### src/rtl/mult_share_arbiter_if.sv
// Request/operand and result/status bundle shared by the two clients and the
// shift-add multiplier.
interface mult_share_arbiter_if #(
  parameter int WIDTH = 4
);
  logic                 req0;
  logic [WIDTH-1:0]     a0;
  logic [WIDTH-1:0]     b0;
  logic                 req1;
  logic [WIDTH-1:0]     a1;
  logic [WIDTH-1:0]     b1;
  logic                 busy;
  logic                 owner;
  logic [2*WIDTH-1:0]   product;
  logic                 done0;
  logic                 done1;

  modport master (
    output req0, a0, b0, req1, a1, b1,
    input  busy, owner, product, done0, done1
  );

  modport slave (
    input  req0, a0, b0, req1, a1, b1,
    output busy, owner, product, done0, done1
  );
endinterface

### src/rtl/mult_share_arbiter.sv
// Two-client round-robin arbiter in front of one sequential shift-add
// multiplier: one add-and-shift step per clock, registered result and done pulse.
module mult_share_arbiter #(
  parameter int WIDTH = 4
) (
  input  logic                 clk,
  input  logic                 rst_n,
  mult_share_arbiter_if.slave  bus
);
  localparam int CNT_W = $clog2(WIDTH);
  localparam int PW    = 2 * WIDTH;

  typedef enum logic [1:0] {IDLE, CALC, DONE} state_t;

  state_t             state_q, state_d;
  logic               owner_q, owner_d;
  logic               last_q, last_d;
  logic [WIDTH-1:0]   mplier_q, mplier_d;
  logic [PW-1:0]      mcand_q, mcand_d;
  logic [PW-1:0]      acc_q, acc_d;
  logic [CNT_W-1:0]   cnt_q, cnt_d;
  logic [PW-1:0]      product_q, product_d;
  logic               done0_q, done0_d;
  logic               done1_q, done1_d;

  logic               winner;
  logic [PW-1:0]      step_sum;

  // On a tie the requester not served last wins; otherwise the lone requester.
  assign winner   = (bus.req0 & bus.req1) ? ~last_q : bus.req1;
  assign step_sum = acc_q + (mplier_q[0] ? mcand_q : '0);

  always_comb begin
    state_d   = state_q;
    owner_d   = owner_q;
    last_d    = last_q;
    mplier_d  = mplier_q;
    mcand_d   = mcand_q;
    acc_d     = acc_q;
    cnt_d     = cnt_q;
    product_d = product_q;
    done0_d   = 1'b0;
    done1_d   = 1'b0;
    case (state_q)
      IDLE: begin
        if (bus.req0 | bus.req1) begin
          owner_d  = winner;
          last_d   = winner;
          mplier_d = winner ? bus.a1 : bus.a0;
          mcand_d  = {{WIDTH{1'b0}}, (winner ? bus.b1 : bus.b0)};
          acc_d    = '0;
          cnt_d    = '0;
          state_d  = CALC;
        end
      end
      CALC: begin
        acc_d    = step_sum;
        mplier_d = mplier_q >> 1;
        mcand_d  = mcand_q << 1;
        cnt_d    = cnt_q + 1'b1;
        // Last step: publish the sum that includes this step's partial product.
        if (cnt_q == CNT_W'(WIDTH - 1)) begin
          product_d = step_sum;
          done0_d   = ~owner_q;
          done1_d   = owner_q;
          state_d   = DONE;
        end
      end
      DONE: begin
        state_d = IDLE;
      end
      default: begin
        state_d = IDLE;
      end
    endcase
  end

  always_ff @(posedge clk) begin
    if (!rst_n) begin
      state_q   <= IDLE;
      owner_q   <= 1'b0;
      last_q    <= 1'b1;
      mplier_q  <= '0;
      mcand_q   <= '0;
      acc_q     <= '0;
      cnt_q     <= '0;
      product_q <= '0;
      done0_q   <= 1'b0;
      done1_q   <= 1'b0;
    end else begin
      state_q   <= state_d;
      owner_q   <= owner_d;
      last_q    <= last_d;
      mplier_q  <= mplier_d;
      mcand_q   <= mcand_d;
      acc_q     <= acc_d;
      cnt_q     <= cnt_d;
      product_q <= product_d;
      done0_q   <= done0_d;
      done1_q   <= done1_d;
    end
  end

  assign bus.busy    = (state_q != IDLE);
  assign bus.owner   = owner_q;
  assign bus.product = product_q;
  assign bus.done0   = done0_q;
  assign bus.done1   = done1_q;
endmodule

### src/flat_wrapper.sv
// flat-port wrapper written by rule: the top's interface ports become plain ports
module mult_share_arbiter_flat 
#(
  parameter int WIDTH = 4
)
  (clk, rst_n, bus_req0, bus_a0, bus_b0, bus_req1, bus_a1, bus_b1, bus_busy, bus_owner, bus_product, bus_done0, bus_done1);
  mult_share_arbiter_if #(.WIDTH(WIDTH)) bus_i ();
  input  logic clk;
  input  logic rst_n;
  input wire logic [$bits(bus_i.req0)-1:0] bus_req0;
  input wire logic [$bits(bus_i.a0)-1:0] bus_a0;
  input wire logic [$bits(bus_i.b0)-1:0] bus_b0;
  input wire logic [$bits(bus_i.req1)-1:0] bus_req1;
  input wire logic [$bits(bus_i.a1)-1:0] bus_a1;
  input wire logic [$bits(bus_i.b1)-1:0] bus_b1;
  output wire logic [$bits(bus_i.busy)-1:0] bus_busy;
  output wire logic [$bits(bus_i.owner)-1:0] bus_owner;
  output wire logic [$bits(bus_i.product)-1:0] bus_product;
  output wire logic [$bits(bus_i.done0)-1:0] bus_done0;
  output wire logic [$bits(bus_i.done1)-1:0] bus_done1;
  assign bus_i.req0 = bus_req0;
  assign bus_i.a0 = bus_a0;
  assign bus_i.b0 = bus_b0;
  assign bus_i.req1 = bus_req1;
  assign bus_i.a1 = bus_a1;
  assign bus_i.b1 = bus_b1;
  assign bus_busy = bus_i.busy;
  assign bus_owner = bus_i.owner;
  assign bus_product = bus_i.product;
  assign bus_done0 = bus_i.done0;
  assign bus_done1 = bus_i.done1;
  mult_share_arbiter #(.WIDTH(WIDTH)) u_core (.clk(clk), .rst_n(rst_n), .bus(bus_i));
endmodule
### config.mk
export PLATFORM = asap7
export DESIGN_NAME = mult_share_arbiter_flat
export DESIGN_NICKNAME = d
export VERILOG_FILES = /design/src/rtl/mult_share_arbiter_if.sv /design/src/rtl/mult_share_arbiter.sv /design/src/flat_wrapper.sv
export SDC_FILE = /design/constraint.sdc
export NUM_CORES = 1
export LEC_CHECK = 0
export BUFFER_PORTS_ARGS = -buffer_cell BUFx2_ASAP7_75t_R
export CELL_PAD_IN_SITES_DETAIL_PLACEMENT = 2
export CELL_PAD_IN_SITES_GLOBAL_PLACEMENT = 2
export CORE_MARGIN = 1
export CORE_UTILIZATION = 40
export CORNER = TC
export DETAILED_ROUTE_END_ITERATION = 10
export PLACE_DENSITY = 0.84
export SYNTH_ARGS = -nofsm -noshare
export SYNTH_HDL_FRONTEND = slang
export SYNTH_SLANG_ARGS = --single-unit
### constraint.sdc
# times in ps, capacitances in fF
create_clock -name clk -period 800 [get_ports clk]
set_input_delay 40 -clock clk [delete_from_list [all_inputs] [get_ports clk]]
set_output_delay 40 -clock clk [all_outputs]
set_load 2 [all_outputs]
== Word-level counts from Yosys, hierarchy flattened ==
Cells that the tools add are included.
Storage, ports and cells
  register bits after elaboration: 36
  latch bits: 0
  bits in writable memories: 0
  ROM bits: 0
  input bits: 20
  output and inout port bits: 12
  word-level logic and storage cells: 43
  memories: 0
Operators by class
  add/subtract/negate cells: 2
  $mul: 0
  divide/modulo/power cells: 0
  magnitude comparators: 0
  equal/unequal tests: 4
  shifts and indexed selects: 0
  multiplexer cells: 15
  bitwise operators: 4
  reductions and logical operators: 8
Operators by type and width (number)
  one-hot mux 8 bit (2 select lines): 2
  2-to-1 mux 8 bit: 3
  2-to-1 mux 4 bit: 3
  adder 8 bit: 1
  one-hot mux 2 bit (2 select lines): 2
  one-hot mux 4 bit (2 select lines): 1
  AND reduction 2 bit: 4
  2-to-1 mux 2 bit: 3
  inequality test 2 x 1 -> 1 bit (second input constant): 2
  nonzero test 2 bit: 2
  AND reduction 3 bit: 1
  adder 2 x 1 -> 2 bit (second input constant): 1
  equality test 2 x 1 -> 1 bit (second input constant): 1
  equality test 2 bit (second input constant): 1
  logical NOT 2 bit: 1
  NOT 1 bit: 2
  AND 1 bit: 1
  2-to-1 mux 1 bit: 1
  bitwise OR 1 bit: 1

== Logic depth before layout (Yosys ltp) ==
Gate-level depths: netlist of the first run.
  word-level depth: 5
  depth in mapped cells: 10
  gate-level depth less buffers: 8

== Least setup slack after synthesis of the first run ==
Ideal clock, no wire load.
  path type: flip-flop to flip-flop
  start point: reg u_core.mplier_q[0]
  end point: reg u_core.product_q[6] (netlist: u_core.bus.product[6])
  data arrival time: 323.2 ps
  data required time: 782.0 ps
  slack: 458.9 ps
  stages on the path, launching flop included: 11
  clock period less this slack: 341.1 ps
  path through: DFFHQNx1 -> BUFx6f -> BUFx2 -> OR2x2 -> FAx1 -> INVx1 -> OR3x1 -> AND4x1 -> AOI21x1 -> AND4x1 -> OR4x1
Between the ends
  longest elaborated chain between the ends: 2
Ends and longest elaborated chain
  from (decl): line mult_share_arbiter.sv:18  | logic [WIDTH-1:0] mplier_q, mplier_d;
  from (signal assigned): line mult_share_arbiter.sv:94  | mplier_q <= mplier_d;
  2-to-1 mux 8 bit: line mult_share_arbiter.sv:31  | assign step_sum = acc_q + (mplier_q[0] ? mcand_q : '0);
  adder 8 bit: line mult_share_arbiter.sv:31
  to (signal assigned): line mult_share_arbiter.sv:98  | product_q <= product_d;
  to (decl): line mult_share_arbiter.sv:22  | logic [PW-1:0] product_q, product_d;
No other way between the ends.
A chain may end at the register's enable or synchronous reset.

== Worst setup path in the final report of the first run ==
Ends and elaborated chain as after synthesis.

==> impl_summary.log, run 1 <==
INFO  metric result_of_the_run = complete, no violations
INFO  metric fin_crit = 391 ps
INFO  metric worst_hold_startpoint = bus_a0[2]
INFO  metric die_height = 10.9 µm
INFO  metric power.density_cell_area = 3150 mW/mm²
INFO  metric cts_tree = built
INFO  metric rr_worst_depth = 8
INFO  metric timing.fmax = 2560 MHz
INFO  metric drive_gt1_share = around two fifths
INFO  metric critPathKind = flip-flop to flip-flop
INFO  metric area.growth.synth_to_final = 11.6%
INFO  metric grt_pass1_vias = 2242
INFO  metric grt_pass1_wl = 1.09 mm
INFO  metric max-clock-path-buffers = 2
INFO  metric die_width = approximately 11 µm
INFO  metric timing.max_cap.violations = 0
INFO  metric totalWireLength = 651 µm
INFO  metric postCtsHoldBufs = 0
INFO  metric net_count_synth = around 270
INFO  metric timing.slew.headroom = 43.5%
INFO  metric setup_viol = 0
INFO  metric synth-seq-area-share = 33.3%
INFO  metric post_cts_sizing = 0
INFO  metric rsz0062_at_grt = no
INFO  metric worst_case_hold_slack = 26.3 ps
INFO  metric critical_path_fanout_max = 21
INFO  metric avgViaCountPerCell = 6.57
INFO  metric critical_path_launch_point_type = flip-flop
INFO  metric power.leakage = roughly 32 nW
INFO  metric final_count_of_pins_violating_max_slew = 0
INFO  metric floorplan.initialDensity = 41.5%
INFO  metric layout.cells.most_common_list = 36 x BUFx2_ASAP7_75t_R, 36 x DFFHQNx1_ASAP7_75t_R, 26 x INVx1_ASAP7_75t_R
INFO  metric synthesis.yosys.warnings = 1
INFO  metric length_of_the_first_detailed_routing_pass_in_iterations = 3
INFO  metric diodes = 0
INFO  metric globalRouteTotalUtil = between 7 and 8%
INFO  metric critPathCaptureType = flip-flop
INFO  metric routability_cong = around 0.54
INFO  metric io_pins = 32
INFO  metric critical_path_arrival = 433 ps
INFO  metric number_of_placed_instances_taps_included = 330
INFO  metric syn_area_cell = approximately 0.13 µm²
INFO  metric min_path_cells = 4
INFO  metric detailedPlacementHpwl = around 500 µm
INFO  metric crit-reg2reg-capture = u_core.bus.product[6]
INFO  metric rows = 32
INFO  metric dp_worst_setup_slack = 410 ps
INFO  metric grt.overflow.total = 0
INFO  metric fin_skew = 5.10 ps
INFO  metric synthCells = roughly 250
INFO  metric critPathRequiredTime = 842 ps
INFO  metric peakVddDrop = 790 µV
INFO  metric post-cts-setup-buffers = 0
INFO  metric drt_drc_violations_left = 0
INFO  metric layout.filler_cells = 515
INFO  metric finalSetupTns = 0 ps
INFO  metric worstMarginPinSlew = 181 ps
INFO  metric post-route-period-util = approximately half
INFO  metric clk_root_buffer_cell = BUFx2_ASAP7_75t_R
INFO  metric yosys_register_bits = 36
INFO  metric non_filler_cells_final = between 300 and 400
INFO  metric final_net_count = between 200 and 300
INFO  metric layout.core_utilization = 46.3%
INFO  metric worstHoldPathType = input port to flip-flop
INFO  metric design.die.area = 118 µm²
INFO  metric routed_wire_length_per_instance = 1.93 µm
INFO  metric clkTransAtPathRegs = 33 ps
INFO  metric worstReg2RegStart = u_core.mplier_q[0]
INFO  metric worstHoldEndpoint = u_core.mplier_q[2]
INFO  metric port-buffer-count = 31
INFO  metric insertion_delay = 53 ps
INFO  metric cts_sinks = 36
INFO  metric core_area = between 70 and 80 µm²
INFO  metric grt_start_max_net_pins = 35
INFO  metric detailroute.via_count = 2220
INFO  metric drt_iter0_drc = 40
INFO  metric layout_setup_ws = between 400 and 500 ps
INFO  metric number_of_distinct_library_cells_after_synthesis = 35
INFO  metric timing_hold_violations_final = 0
INFO  metric cts_buf_count = 5
INFO  metric ant_nets = 0
INFO  metric timing.reg2reg.setup_slack = 409 ps
INFO  metric post_synth_instance_area = 31.6 µm²
INFO  metric cts_max_level = 2
stage by stage:
stage	power, mW	area [µm²]
after floorplan	0.0733	31.6
after global placement	0.0758	34.3
after detailed placement	0.0761	34.3
after CTS	0.112	35.2
after global routing	0.114	35.2
final	0.111	35.2
critical path, cell delays in order, from the launching register on:
cell and delay (ps):
DFFHQNx1_ASAP7_75t_R 124, OR3x2_ASAP7_75t_R 62, FAx1_ASAP7_75t_R 35, INVx1_ASAP7_75t_R 24, OR3x1_ASAP7_75t_R 32, AND4x1_ASAP7_75t_R 24, AOI21x1_ASAP7_75t_R 26, AND4x1_ASAP7_75t_R 35
OR4x1_ASAP7_75t_R 17
area by class of cell:
cell class	instances	area (µm²)	area share (%)
Clock buffer	8	0.889	2.52
Timing Repair Buffer	31	2.26	6.42
Tap cell	64	1.87	5.30
Inverter	26	1.14	3.23
Multi-Input combinational cell	173	18.6	52.7
Sequential cell	36	10.5	29.8
flip-flops by register name (all words and copies together), names as in the netlist:
signal and count:
u_core.acc_q 8, u_core.bus.done0 1, u_core.bus.done1 1, u_core.bus.owner 1
u_core.bus.product 8, u_core.cnt_q 2, u_core.last_q 1, u_core.mcand_q 8
u_core.mplier_q 4, u_core.state_q 2
cell families (layout without fill, tap and decap cells):
group / Yosys count / after routing / synth area share (%)
compound gates: 65 / 65 / 24.9
fa+ha+maj: 2 / 2 / 1.06
simple gates: 95 / 95 / 27.3
buf+inv: 43 / 65 / 7.86
xor+xnor: 11 / 11 / 5.68
flops: 36 / 36 / 33.3
how the worst max path moves through the flow:
stage	slack [ps]	from	depth (start not counted)	end
floorplan	459	u_core.mplier_q[0]	10	u_core.bus.product[6]
global placement	420	u_core.mplier_q[0]	8	u_core.bus.product[6]
detailed placement	410	u_core.mplier_q[0]	8	u_core.bus.product[6]
CTS	409	u_core.mplier_q[0]	8	u_core.bus.product[6]
global route	395	u_core.mplier_q[0]	8	u_core.bus.product[6]
finish	409	u_core.mplier_q[0]	8	u_core.bus.product[6]
cells in the mapped netlist:
library cell | number | area (µm²)
OR4x1_ASAP7_75t_R | 3 | 0.306
FAx1_ASAP7_75t_R | 1 | 0.204
OAI22x1_ASAP7_75t_R | 4 | 0.583
AND4x1_ASAP7_75t_R | 6 | 0.612
NOR3x1_ASAP7_75t_R | 1 | 0.160
AO22x2_ASAP7_75t_R | 1 | 0.146
AO22x1_ASAP7_75t_R | 2 | 0.262
AO32x1_ASAP7_75t_R | 6 | 0.700
OAI21x1_ASAP7_75t_R | 7 | 0.816
BUFx2_ASAP7_75t_R | 14 | 1.02
AO21x1_ASAP7_75t_R | 13 | 1.14
NAND3x1_ASAP7_75t_R | 1 | 0.160
BUFx3_ASAP7_75t_R | 2 | 0.175
NAND2x1_ASAP7_75t_R | 11 | 0.962
AND3x1_ASAP7_75t_R | 9 | 0.787
OR3x1_ASAP7_75t_R | 13 | 1.14
OA22x2_ASAP7_75t_R | 1 | 0.146
OR2x2_ASAP7_75t_R | 11 | 0.962
OA31x2_ASAP7_75t_R | 1 | 0.219
INVx1_ASAP7_75t_R | 26 | 1.14
OA21x2_ASAP7_75t_R | 9 | 0.919
AND2x2_ASAP7_75t_R | 24 | 2.10
OA222x2_ASAP7_75t_R | 4 | 0.700
XOR2x2_ASAP7_75t_R | 1 | 0.160
AO211x2_ASAP7_75t_R | 1 | 0.233
NOR2x1_ASAP7_75t_R | 15 | 1.31
MAJx2_ASAP7_75t_R | 1 | 0.131
DFFHQNx1_ASAP7_75t_R | 36 | 10.5
OA211x2_ASAP7_75t_R | 6 | 0.700
XNOR2x1_ASAP7_75t_R | 2 | 0.350
BUFx6f_ASAP7_75t_R | 1 | 0.146
XNOR2x2_ASAP7_75t_R | 8 | 1.28
OR3x2_ASAP7_75t_R | 1 | 0.102
AOI21x1_ASAP7_75t_R | 8 | 0.933
AO222x2_ASAP7_75t_R | 2 | 0.350
power by group:
part | internal, mW | total (mW) | switching, mW
Combinational | 0.00741 | 0.0153 | 0.00791
Clock | 0.0191 | 0.0376 | 0.0185
Sequential | 0.0552 | 0.0582 | 0.00297
Total | 0.0817 | 0.111 | 0.0294
layer usage:
layer	GRT usage [%]	vias to the layer above	wire length (µm)	part of all wire (%)
M3	14.9	67	339	52
M6	0	0	0	0
M7	0	-	0	0
M2	14.6	1230	259	40
M4	2.67	20	37	5.7
M5	2.01	0	15	2.3
M1	-	903	-	-
No activity file was read; power rests on OpenSTA's default activity.
==> run 2: changes to the inputs <==
CORE_UTILIZATION = 37   (was 40)
PLACE_DENSITY = 0.78   (was 0.84)
clock period = 383 ps   (was 800 ps; I/O delays follow)
==> run 2 against run 1 <==
Global-route usage is 0.32 points lower. Utilization down 2.6 points. Power up 120%. Sequential power increased by 110%. Register-to-register slack lost 350 ps. First-iteration DRC count grew 80%. Critical path depth unchanged.
==> impl_summary.log, run 2 (synthesized netlist as in run 1, its figures left out) <==
INFO  metric result_of_the_run = complete, no violations (unchanged)
INFO  metric drive_gt1_share = 40.8% (was 40.1%)
INFO  metric worst_hold_startpoint = bus_a0[1] (was bus_a0[2])
INFO  metric rsz0062_at_grt = no (unchanged)
INFO  metric worstHoldPathType = input port to flip-flop (unchanged)
INFO  metric grt_start_max_net_pins = 34 (was 35)
INFO  metric layout_setup_ws = 56.9 ps (was 409 ps)
INFO  metric max-clock-path-buffers = 2 (unchanged)
INFO  metric cts_sinks = 36 (unchanged)
INFO  metric routedLengthm2 = 263 µm (was 259 µm)
INFO  metric peakVddDrop = 1750 µV (was 790 µV)
INFO  metric dp_worst_setup_slack = 61.5 ps (was 410 ps)
INFO  metric grt_pass1_wl = 1.07 mm (was 1.09 mm)
INFO  metric setup_viol = 0 (unchanged)
INFO  metric cts_buf_count = 5 (unchanged)
INFO  metric clk_root_buffer_cell = BUFx2_ASAP7_75t_R (unchanged)
INFO  metric cts_max_level = 2 (unchanged)
INFO  metric critPathKind = flip-flop to flip-flop (unchanged)
INFO  metric final_design_area_no_fill = 35.7 µm² (was 35.2 µm²)
INFO  metric cts_tree = built (unchanged)
INFO  metric length_of_the_first_detailed_routing_pass_in_iterations = 3 (unchanged)
INFO  metric design_power_total = 247 µW (was 111 µW)
INFO  metric m4_wirelength = 30 µm (was 37 µm)
INFO  metric ant_nets = 0 (unchanged)
INFO  metric globalRouteTotalUtil = 6.75% (was 7.06%)
INFO  metric post-cts-setup-buffers = 0 (unchanged)
INFO  metric clkTransAtPathRegs = 38 ps (was 33 ps)
INFO  metric critical_path_launch_point_type = flip-flop (unchanged)
INFO  metric design.die.area = 126 µm² (was 118 µm²)
INFO  metric totalWireLength = 660 µm (was 651 µm)
INFO  metric detailedPlacementHpwl = 511 µm (was 499 µm)
INFO  metric fin_crit = 326 ps (was 391 ps)
INFO  metric crit-reg2reg-capture = u_core.bus.product[6] (unchanged)
INFO  metric io_pins = 32 (unchanged)
INFO  metric min_path_cells = 4 (unchanged)
INFO  metric drt_drc_violations_left = 0 (unchanged)
INFO  metric rr_worst_depth = 8 (unchanged)
INFO  metric critical_path_arrival = 371 ps (was 433 ps)
INFO  metric die_width = 11.2 µm (was 10.9 µm)
INFO  metric non_filler_cells_final = 343 (was 338)
INFO  metric power.density_cell_area = 6910 mW/mm² (was 3150 mW/mm²)
INFO  metric power.leakage = 33.0 nW (was 32.3 nW)
INFO  metric finalSetupTns = 0 ps (unchanged)
INFO  metric timing_hold_violations_final = 0 (unchanged)
INFO  metric worstReg2RegStart = u_core.mplier_q[0] (unchanged)
INFO  metric area.growth.synth_to_final = 13.3% (was 11.6%)
INFO  metric worstHoldEndpoint = u_core.mplier_q[1] (was u_core.mplier_q[2])
INFO  metric grt_pass1_vias = 2321 (was 2242)
INFO  metric postCtsHoldBufs = 0 (unchanged)
INFO  metric insertion_delay = 55 ps (was 53 ps)
INFO  metric floorplan.initialDensity = 38.6% (was 41.5%)
INFO  metric fin_skew = 4.73 ps (was 5.10 ps)
INFO  metric register_area = 10.5 µm² (unchanged)
INFO  metric multi_input_comb_area = 18.6 µm² (unchanged)
INFO  metric drt_iter0_drc = 72 (was 40)
INFO  metric layout.cells.most_common_list = 36 x BUFx2_ASAP7_75t_R, 36 x DFFHQNx1_ASAP7_75t_R, 26 x INVx1_ASAP7_75t_R (unchanged)
INFO  metric diodes = 0 (unchanged)
INFO  metric routability_cong = 0.551 (was 0.536)
INFO  metric core_area = 81.8 µm² (was 76.0 µm²)
INFO  metric post-route-period-util = 85.2% (was 48.9%)
INFO  metric final_net_count = 297 (was 294)
INFO  metric detailroute.via_count = 2236 (was 2220)
INFO  metric number_of_placed_instances_taps_included = 335 (was 330)
INFO  metric avgViaCountPerCell = 6.52 (was 6.57)
INFO  metric worst_path_largest_cell_delay = 74 ps (was 124 ps)
INFO  metric timing.fmax = 3070 MHz (was 2560 MHz)
INFO  metric port-buffer-count = 31 (unchanged)
INFO  metric layout.core_utilization = 43.7% (was 46.3%)
INFO  metric rows = 33 (was 32)
INFO  metric critPathRequiredTime = 428 ps (was 842 ps)
INFO  metric routed_wire_length_per_instance = 1.92 µm (was 1.93 µm)
INFO  metric critPathCaptureType = flip-flop (unchanged)
INFO  metric die_height = 11.2 µm (was 10.9 µm)
INFO  metric wl_m3 = 350 µm (was 339 µm)
INFO  metric post_cts_sizing = 0 (unchanged)
INFO  metric timing.critical_path.mode_cell = AND4x1_ASAP7_75t_R (unchanged)
INFO  metric critPathTopFamily = simple AND/OR/NAND/NOR gates (unchanged)
INFO  metric worst_case_hold_slack = 2.38 ps (was 26.3 ps)
INFO  metric cells_along_the_critical_path = OR3x2 > FAx1 > INVx1 > OR3x1 > AND4x1 > AOI21x1 > AND4x1 > OR4x1 (unchanged)
INFO  metric timing.max_cap.violations = 0 (unchanged)
INFO  metric cp_bufs_invs = 1 (unchanged)
INFO  metric timing.slew.headroom = 68.7% (was 43.5%)
INFO  metric grt.overflow.total = 0 (unchanged)
INFO  metric final_count_of_pins_violating_max_slew = 0 (unchanged)
INFO  metric crit_path_max_delay_cell_type = DFFHQNx1_ASAP7_75t_R (unchanged)
INFO  metric worstMarginPinSlew = 100 ps (was 181 ps)
INFO  metric critical_path_fanout_max = 5 (was 21)
INFO  metric layout.filler_cells = 520 (was 515)
INFO  metric timing.reg2reg.setup_slack = 57 ps (was 409 ps)
INFO  metric dpl-instance-area = 34.7 µm² (was 34.3 µm²)
-- run 2: cell types whose count changed in the layout (fill, tap and decap cells not counted) --
cell	previous run	this run
BUFx10_ASAP7_75t_R	2	1
BUFx3_ASAP7_75t_R	0	3
BUFx4f_ASAP7_75t_R	1	0
BUFx24_ASAP7_75t_R	0	1
INVx3_ASAP7_75t_R	0	1
-- run 2: final cells by class --
class	count	share of cell area (%)
tap	66	5.39
inverter	26	3.18
timing repair buffer	34	7.06
sequential	36	29.4
clock buffer	7	2.82
clock inverter	1	0.204
multi-input combinational	173	52.0
-- run 2: per-layer routing --
layer	up-vias	track usage, %	share of wire, %
M4	19	2.07	4.5
M1	910	-	-
M5	0	2.01	2.4
M3	67	14.6	53
M7	-	0	0
M6	0	0	0
M2	1240	13.9	40
-- run 2: where the power goes --
| group | switching [mW] | internal, mW | total, mW |
|---|---|---|---|
| clock network | 0.0414 | 0.0511 | 0.0925 |
| registers | 0.00471 | 0.115 | 0.120 |
| logic | 0.0182 | 0.0163 | 0.0345 |
-- run 2: worst reg2reg max path, delay by kind of cell (launching register included) --
family | cells | stage delay, ps
adder cells (fa/ha/maj) | 1 | 35
AO/OA/AOI/OAI | 1 | 26
buffers and inverters | 1 | 24
flip-flops | 1 | 74
AND/OR/NAND/NOR | 5 | 156
-- run 2: worst max path at each step --
stage                             from                     to  slack (ps)  cells past startpoint
floorplan           u_core.mplier_q[0]  u_core.bus.product[6]          42                     10
global placement    u_core.mplier_q[0]  u_core.bus.product[6]          68                      8
detailed placement  u_core.mplier_q[0]  u_core.bus.product[6]          61                      8
CTS                 u_core.mplier_q[0]  u_core.bus.product[6]          58                      8
global route           u_core.acc_q[0]  u_core.bus.product[6]          47                      8
finish              u_core.mplier_q[0]  u_core.bus.product[6]          57                      8
==> run 3: changes to the inputs <==
CORE_UTILIZATION = 34   (was 37)
PLACE_DENSITY = 0.76   (was 0.78)
clock period = 271 ps   (was 383 ps; I/O delays follow)
==> run 3 against run 2 <==
The run now ends with setup timing unresolved. Design area rose by 7.2%. Combinational power grew 66%. Clock power is 1% higher. Clock-buffer cell count did not move. Critical endpoint unchanged. Largest cell class unchanged.
==> impl_summary.log, run 3 (synthesized netlist as in run 1, its figures left out) <==
INFO  metric worstReg2RegStart = u_core.mplier_q[0] (unchanged)
INFO  metric rr_worst_depth = 8 (unchanged)
INFO  metric power.leakage = 38.0 nW (was 33.0 nW)
INFO  metric critPathCaptureType = flip-flop (unchanged)
INFO  metric globalRouteTotalUtil = 6.45% (was 6.75%)
INFO  metric io_pins = 32 (unchanged)
INFO  metric peakVddDrop = 2120 µV (was 1750 µV)
INFO  metric worstMarginPinSlew = 92.8 ps (was 100 ps)
INFO  metric number_of_placed_instances_taps_included = 358 (was 335)
INFO  metric routed_wire_length_per_instance = 1.83 µm (was 1.92 µm)
INFO  metric layout_setup_ws = -32.5 ps (was 56.9 ps)
INFO  metric layout.cells.most_common_list = 42 x BUFx2_ASAP7_75t_R, 36 x DFFHQNx1_ASAP7_75t_R, 31 x BUFx3_ASAP7_75t_R (was 36 x BUFx2_ASAP7_75t_R, 36 x DFFHQNx1_ASAP7_75t_R, 26 x INVx1_ASAP7_75t_R)
INFO  metric diodes = 0 (unchanged)
INFO  metric timing_hold_violations_final = 0 (unchanged)
INFO  metric mostFrequentLayoutCell = BUFx2_ASAP7_75t_R
INFO  metric final_net_count = 330 (was 297)
INFO  metric multi_input_comb_area = 18.6 µm² (about the same)
INFO  metric detailroute.via_count = 2361 (was 2236)
INFO  metric length_of_the_first_detailed_routing_pass_in_iterations = 2 (was 3)
INFO  metric max-clock-path-buffers = 2 (unchanged)
INFO  metric clk_root_buffer_cell = BUFx2_ASAP7_75t_R (unchanged)
INFO  metric cp-startpoint = u_core.mplier_q[0] (unchanged)
INFO  metric min_path_cells = 3 (was 4)
INFO  metric drt_drc_violations_left = 0 (unchanged)
INFO  metric area.growth.synth_to_final = 21.4% (was 13.3%)
INFO  metric design_power_total = 319 µW (was 247 µW)
INFO  metric post-route-period-util = 112% (was 85.2%)
INFO  metric port-buffer-count = 31 (unchanged)
INFO  metric setup_viol = 10 (was 0)
INFO  metric die_width = 11.6 µm (was 11.2 µm)
INFO  metric cts_sinks = 36 (unchanged)
INFO  metric core_area = 90.3 µm² (was 81.8 µm²)
INFO  metric critical_path_launch_point_type = flip-flop (unchanged)
INFO  metric floorplan.initialDensity = 34.9% (was 38.6%)
INFO  metric rows = 35 (was 33)
INFO  metric insertion_delay = 54 ps (was 55 ps)
INFO  metric clkTransAtPathRegs = 36 ps (was 38 ps)
INFO  metric crit-reg2reg-capture = u_core.bus.product[6] (unchanged)
INFO  metric layout.filler_cells = 586 (was 520)
INFO  metric cts_buf_count = 5 (unchanged)
INFO  metric grt_pass1_vias = 2423 (was 2321)
INFO  metric register_area = 10.5 µm² (unchanged)
INFO  metric drt_iter0_drc = 40 (was 72)
INFO  metric ant_nets = 0 (unchanged)
INFO  metric routability_cong = 0.530 (was 0.551)
INFO  metric final_design_area_no_fill = 38.3 µm² (was 35.7 µm²)
INFO  metric critical_path_fanout_max = 4 (was 5)
INFO  metric totalWireLength = 695 µm (was 660 µm)
INFO  metric fin_skew = 5.50 ps (was 4.73 ps)
INFO  metric detailedPlacementHpwl = 527 µm (was 511 µm)
INFO  metric final_count_of_pins_violating_max_slew = 0 (unchanged)
INFO  metric critical_path.endpoint = u_core.bus.product[6] (unchanged)
INFO  metric drive_gt1_share = 47.4% (was 40.8%)
INFO  metric timing.reg2reg.setup_slack = -32 ps (was 57 ps)
INFO  metric critical_path_arrival = 346 ps (was 371 ps)
INFO  metric fin_crit = 303 ps (was 326 ps)
INFO  metric finalSetupTns = -132 ps (was 0 ps)
INFO  metric timing.slew.headroom = 71.0% (was 68.7%)
INFO  metric power.density_cell_area = 8320 mW/mm² (was 6910 mW/mm²)
INFO  metric timing.max_cap.violations = 0 (unchanged)
INFO  metric design.die.area = 135 µm² (was 126 µm²)
INFO  metric grt_pass1_wl = 1.12 mm (was 1.07 mm)
INFO  metric avgViaCountPerCell = 6.21 (was 6.52)
INFO  metric result_of_the_run = finished, violations left (was complete, no violations)
INFO  metric worstHoldPathType = input port to flip-flop (unchanged)
INFO  metric critPathRequiredTime = 314 ps (was 428 ps)
INFO  metric cts_max_level = 2 (unchanged)
INFO  metric grt_start_max_net_pins = 21 (was 34)
INFO  metric dpl-instance-area = 36.4 µm² (was 34.7 µm²)
INFO  metric dp_worst_setup_slack = -41.8 ps (was 61.5 ps)
INFO  metric non_filler_cells_final = 380 (was 343)
INFO  metric failed_checks = setup timing
INFO  metric critPathKind = flip-flop to flip-flop (unchanged)
INFO  metric grt.overflow.total = 0 (unchanged)
INFO  metric cts_tree = built (unchanged)
INFO  metric die_height = 11.6 µm (was 11.2 µm)
INFO  metric rsz0062_at_grt = yes (was no)
INFO  metric timing.fmax = 3300 MHz (was 3070 MHz)
[run 3: cell types whose count changed in the layout (fill, tap and decap cells not counted)]
cell,delta
BUFx2_ASAP7_75t_R,+6
BUFx24_ASAP7_75t_R,-1
BUFx3_ASAP7_75t_R,+28
OR3x1_ASAP7_75t_R,-1
OR3x2_ASAP7_75t_R,+1
[run 3: per-stage QoR]
stage	util [%]	hold slack [ps]
floorplan	-	21.5
global placement	40.3	57.1
detailed placement	40.3	59.2
CTS	42.1	0.0000902
global route	42.4	7.31
finish	42.4	9.39
[run 3: final cells by class]
type,instances,share of cell area (%)
timing repair buffer,67,13.9
clock inverter,1,0.190
inverter,26,2.97
clock buffer,7,1.67
multi-input combinational,173,48.5
sequential,36,27.4
tap,70,5.33
[run 3: power by group]
group	total, mW	switching [mW]	internal (mW)
clock network	0.0936	0.0543	0.0393
registers	0.168	0.00509	0.163
logic	0.0571	0.0287	0.0284
total	0.319	0.0882	0.231
[run 3: how the worst min path moves through the flow]
| stage | from | end | slack (ps) |
|---|---|---|---|
| finish | rst_n | u_core.bus.product[7] | 9 |
| global route | rst_n | u_core.bus.product[7] | 7 |
| CTS | bus_a0[2] | u_core.mplier_q[2] | 0.00009 |
| detailed placement | rst_n | u_core.bus.product[7] | 59 |
| global placement | rst_n | u_core.bus.product[7] | 57 |
| floorplan | rst_n | u_core.state_q[1] | 22 |
[run 3: metal layers]
layer	up-vias	GRT usage, %	routed length (µm)
M7	-	0	0
M6	0	0	0
M4	16	2.39	37
M1	976	-	-
M3	86	14.4	366
M2	1283	12.7	275
M5	0	1.65	14
[run 3: critical path, cell delays in order (launching register included)]
cell	delay, ps
DFFHQNx1_ASAP7_75t_R	63
OR3x2_ASAP7_75t_R	43
FAx1_ASAP7_75t_R	29
INVx1_ASAP7_75t_R	24
OR3x1_ASAP7_75t_R	34
AND4x1_ASAP7_75t_R	23
AOI21x1_ASAP7_75t_R	27
AND4x1_ASAP7_75t_R	35
OR4x1_ASAP7_75t_R	16
[run 3: timing repair]
| item | in CTS | in global routing |
|---|---|---|
| hold buffers | 3 | 2 |
| pin swaps | 7 | 13 |
| setup endpoints to repair | 11 | 12 |
| gates resized for setup | 3 | 1 |
| setup buffers | 7 | 5 |
| cloned | 0 | 0 |
| hold endpoints to repair | 4 | 2 |
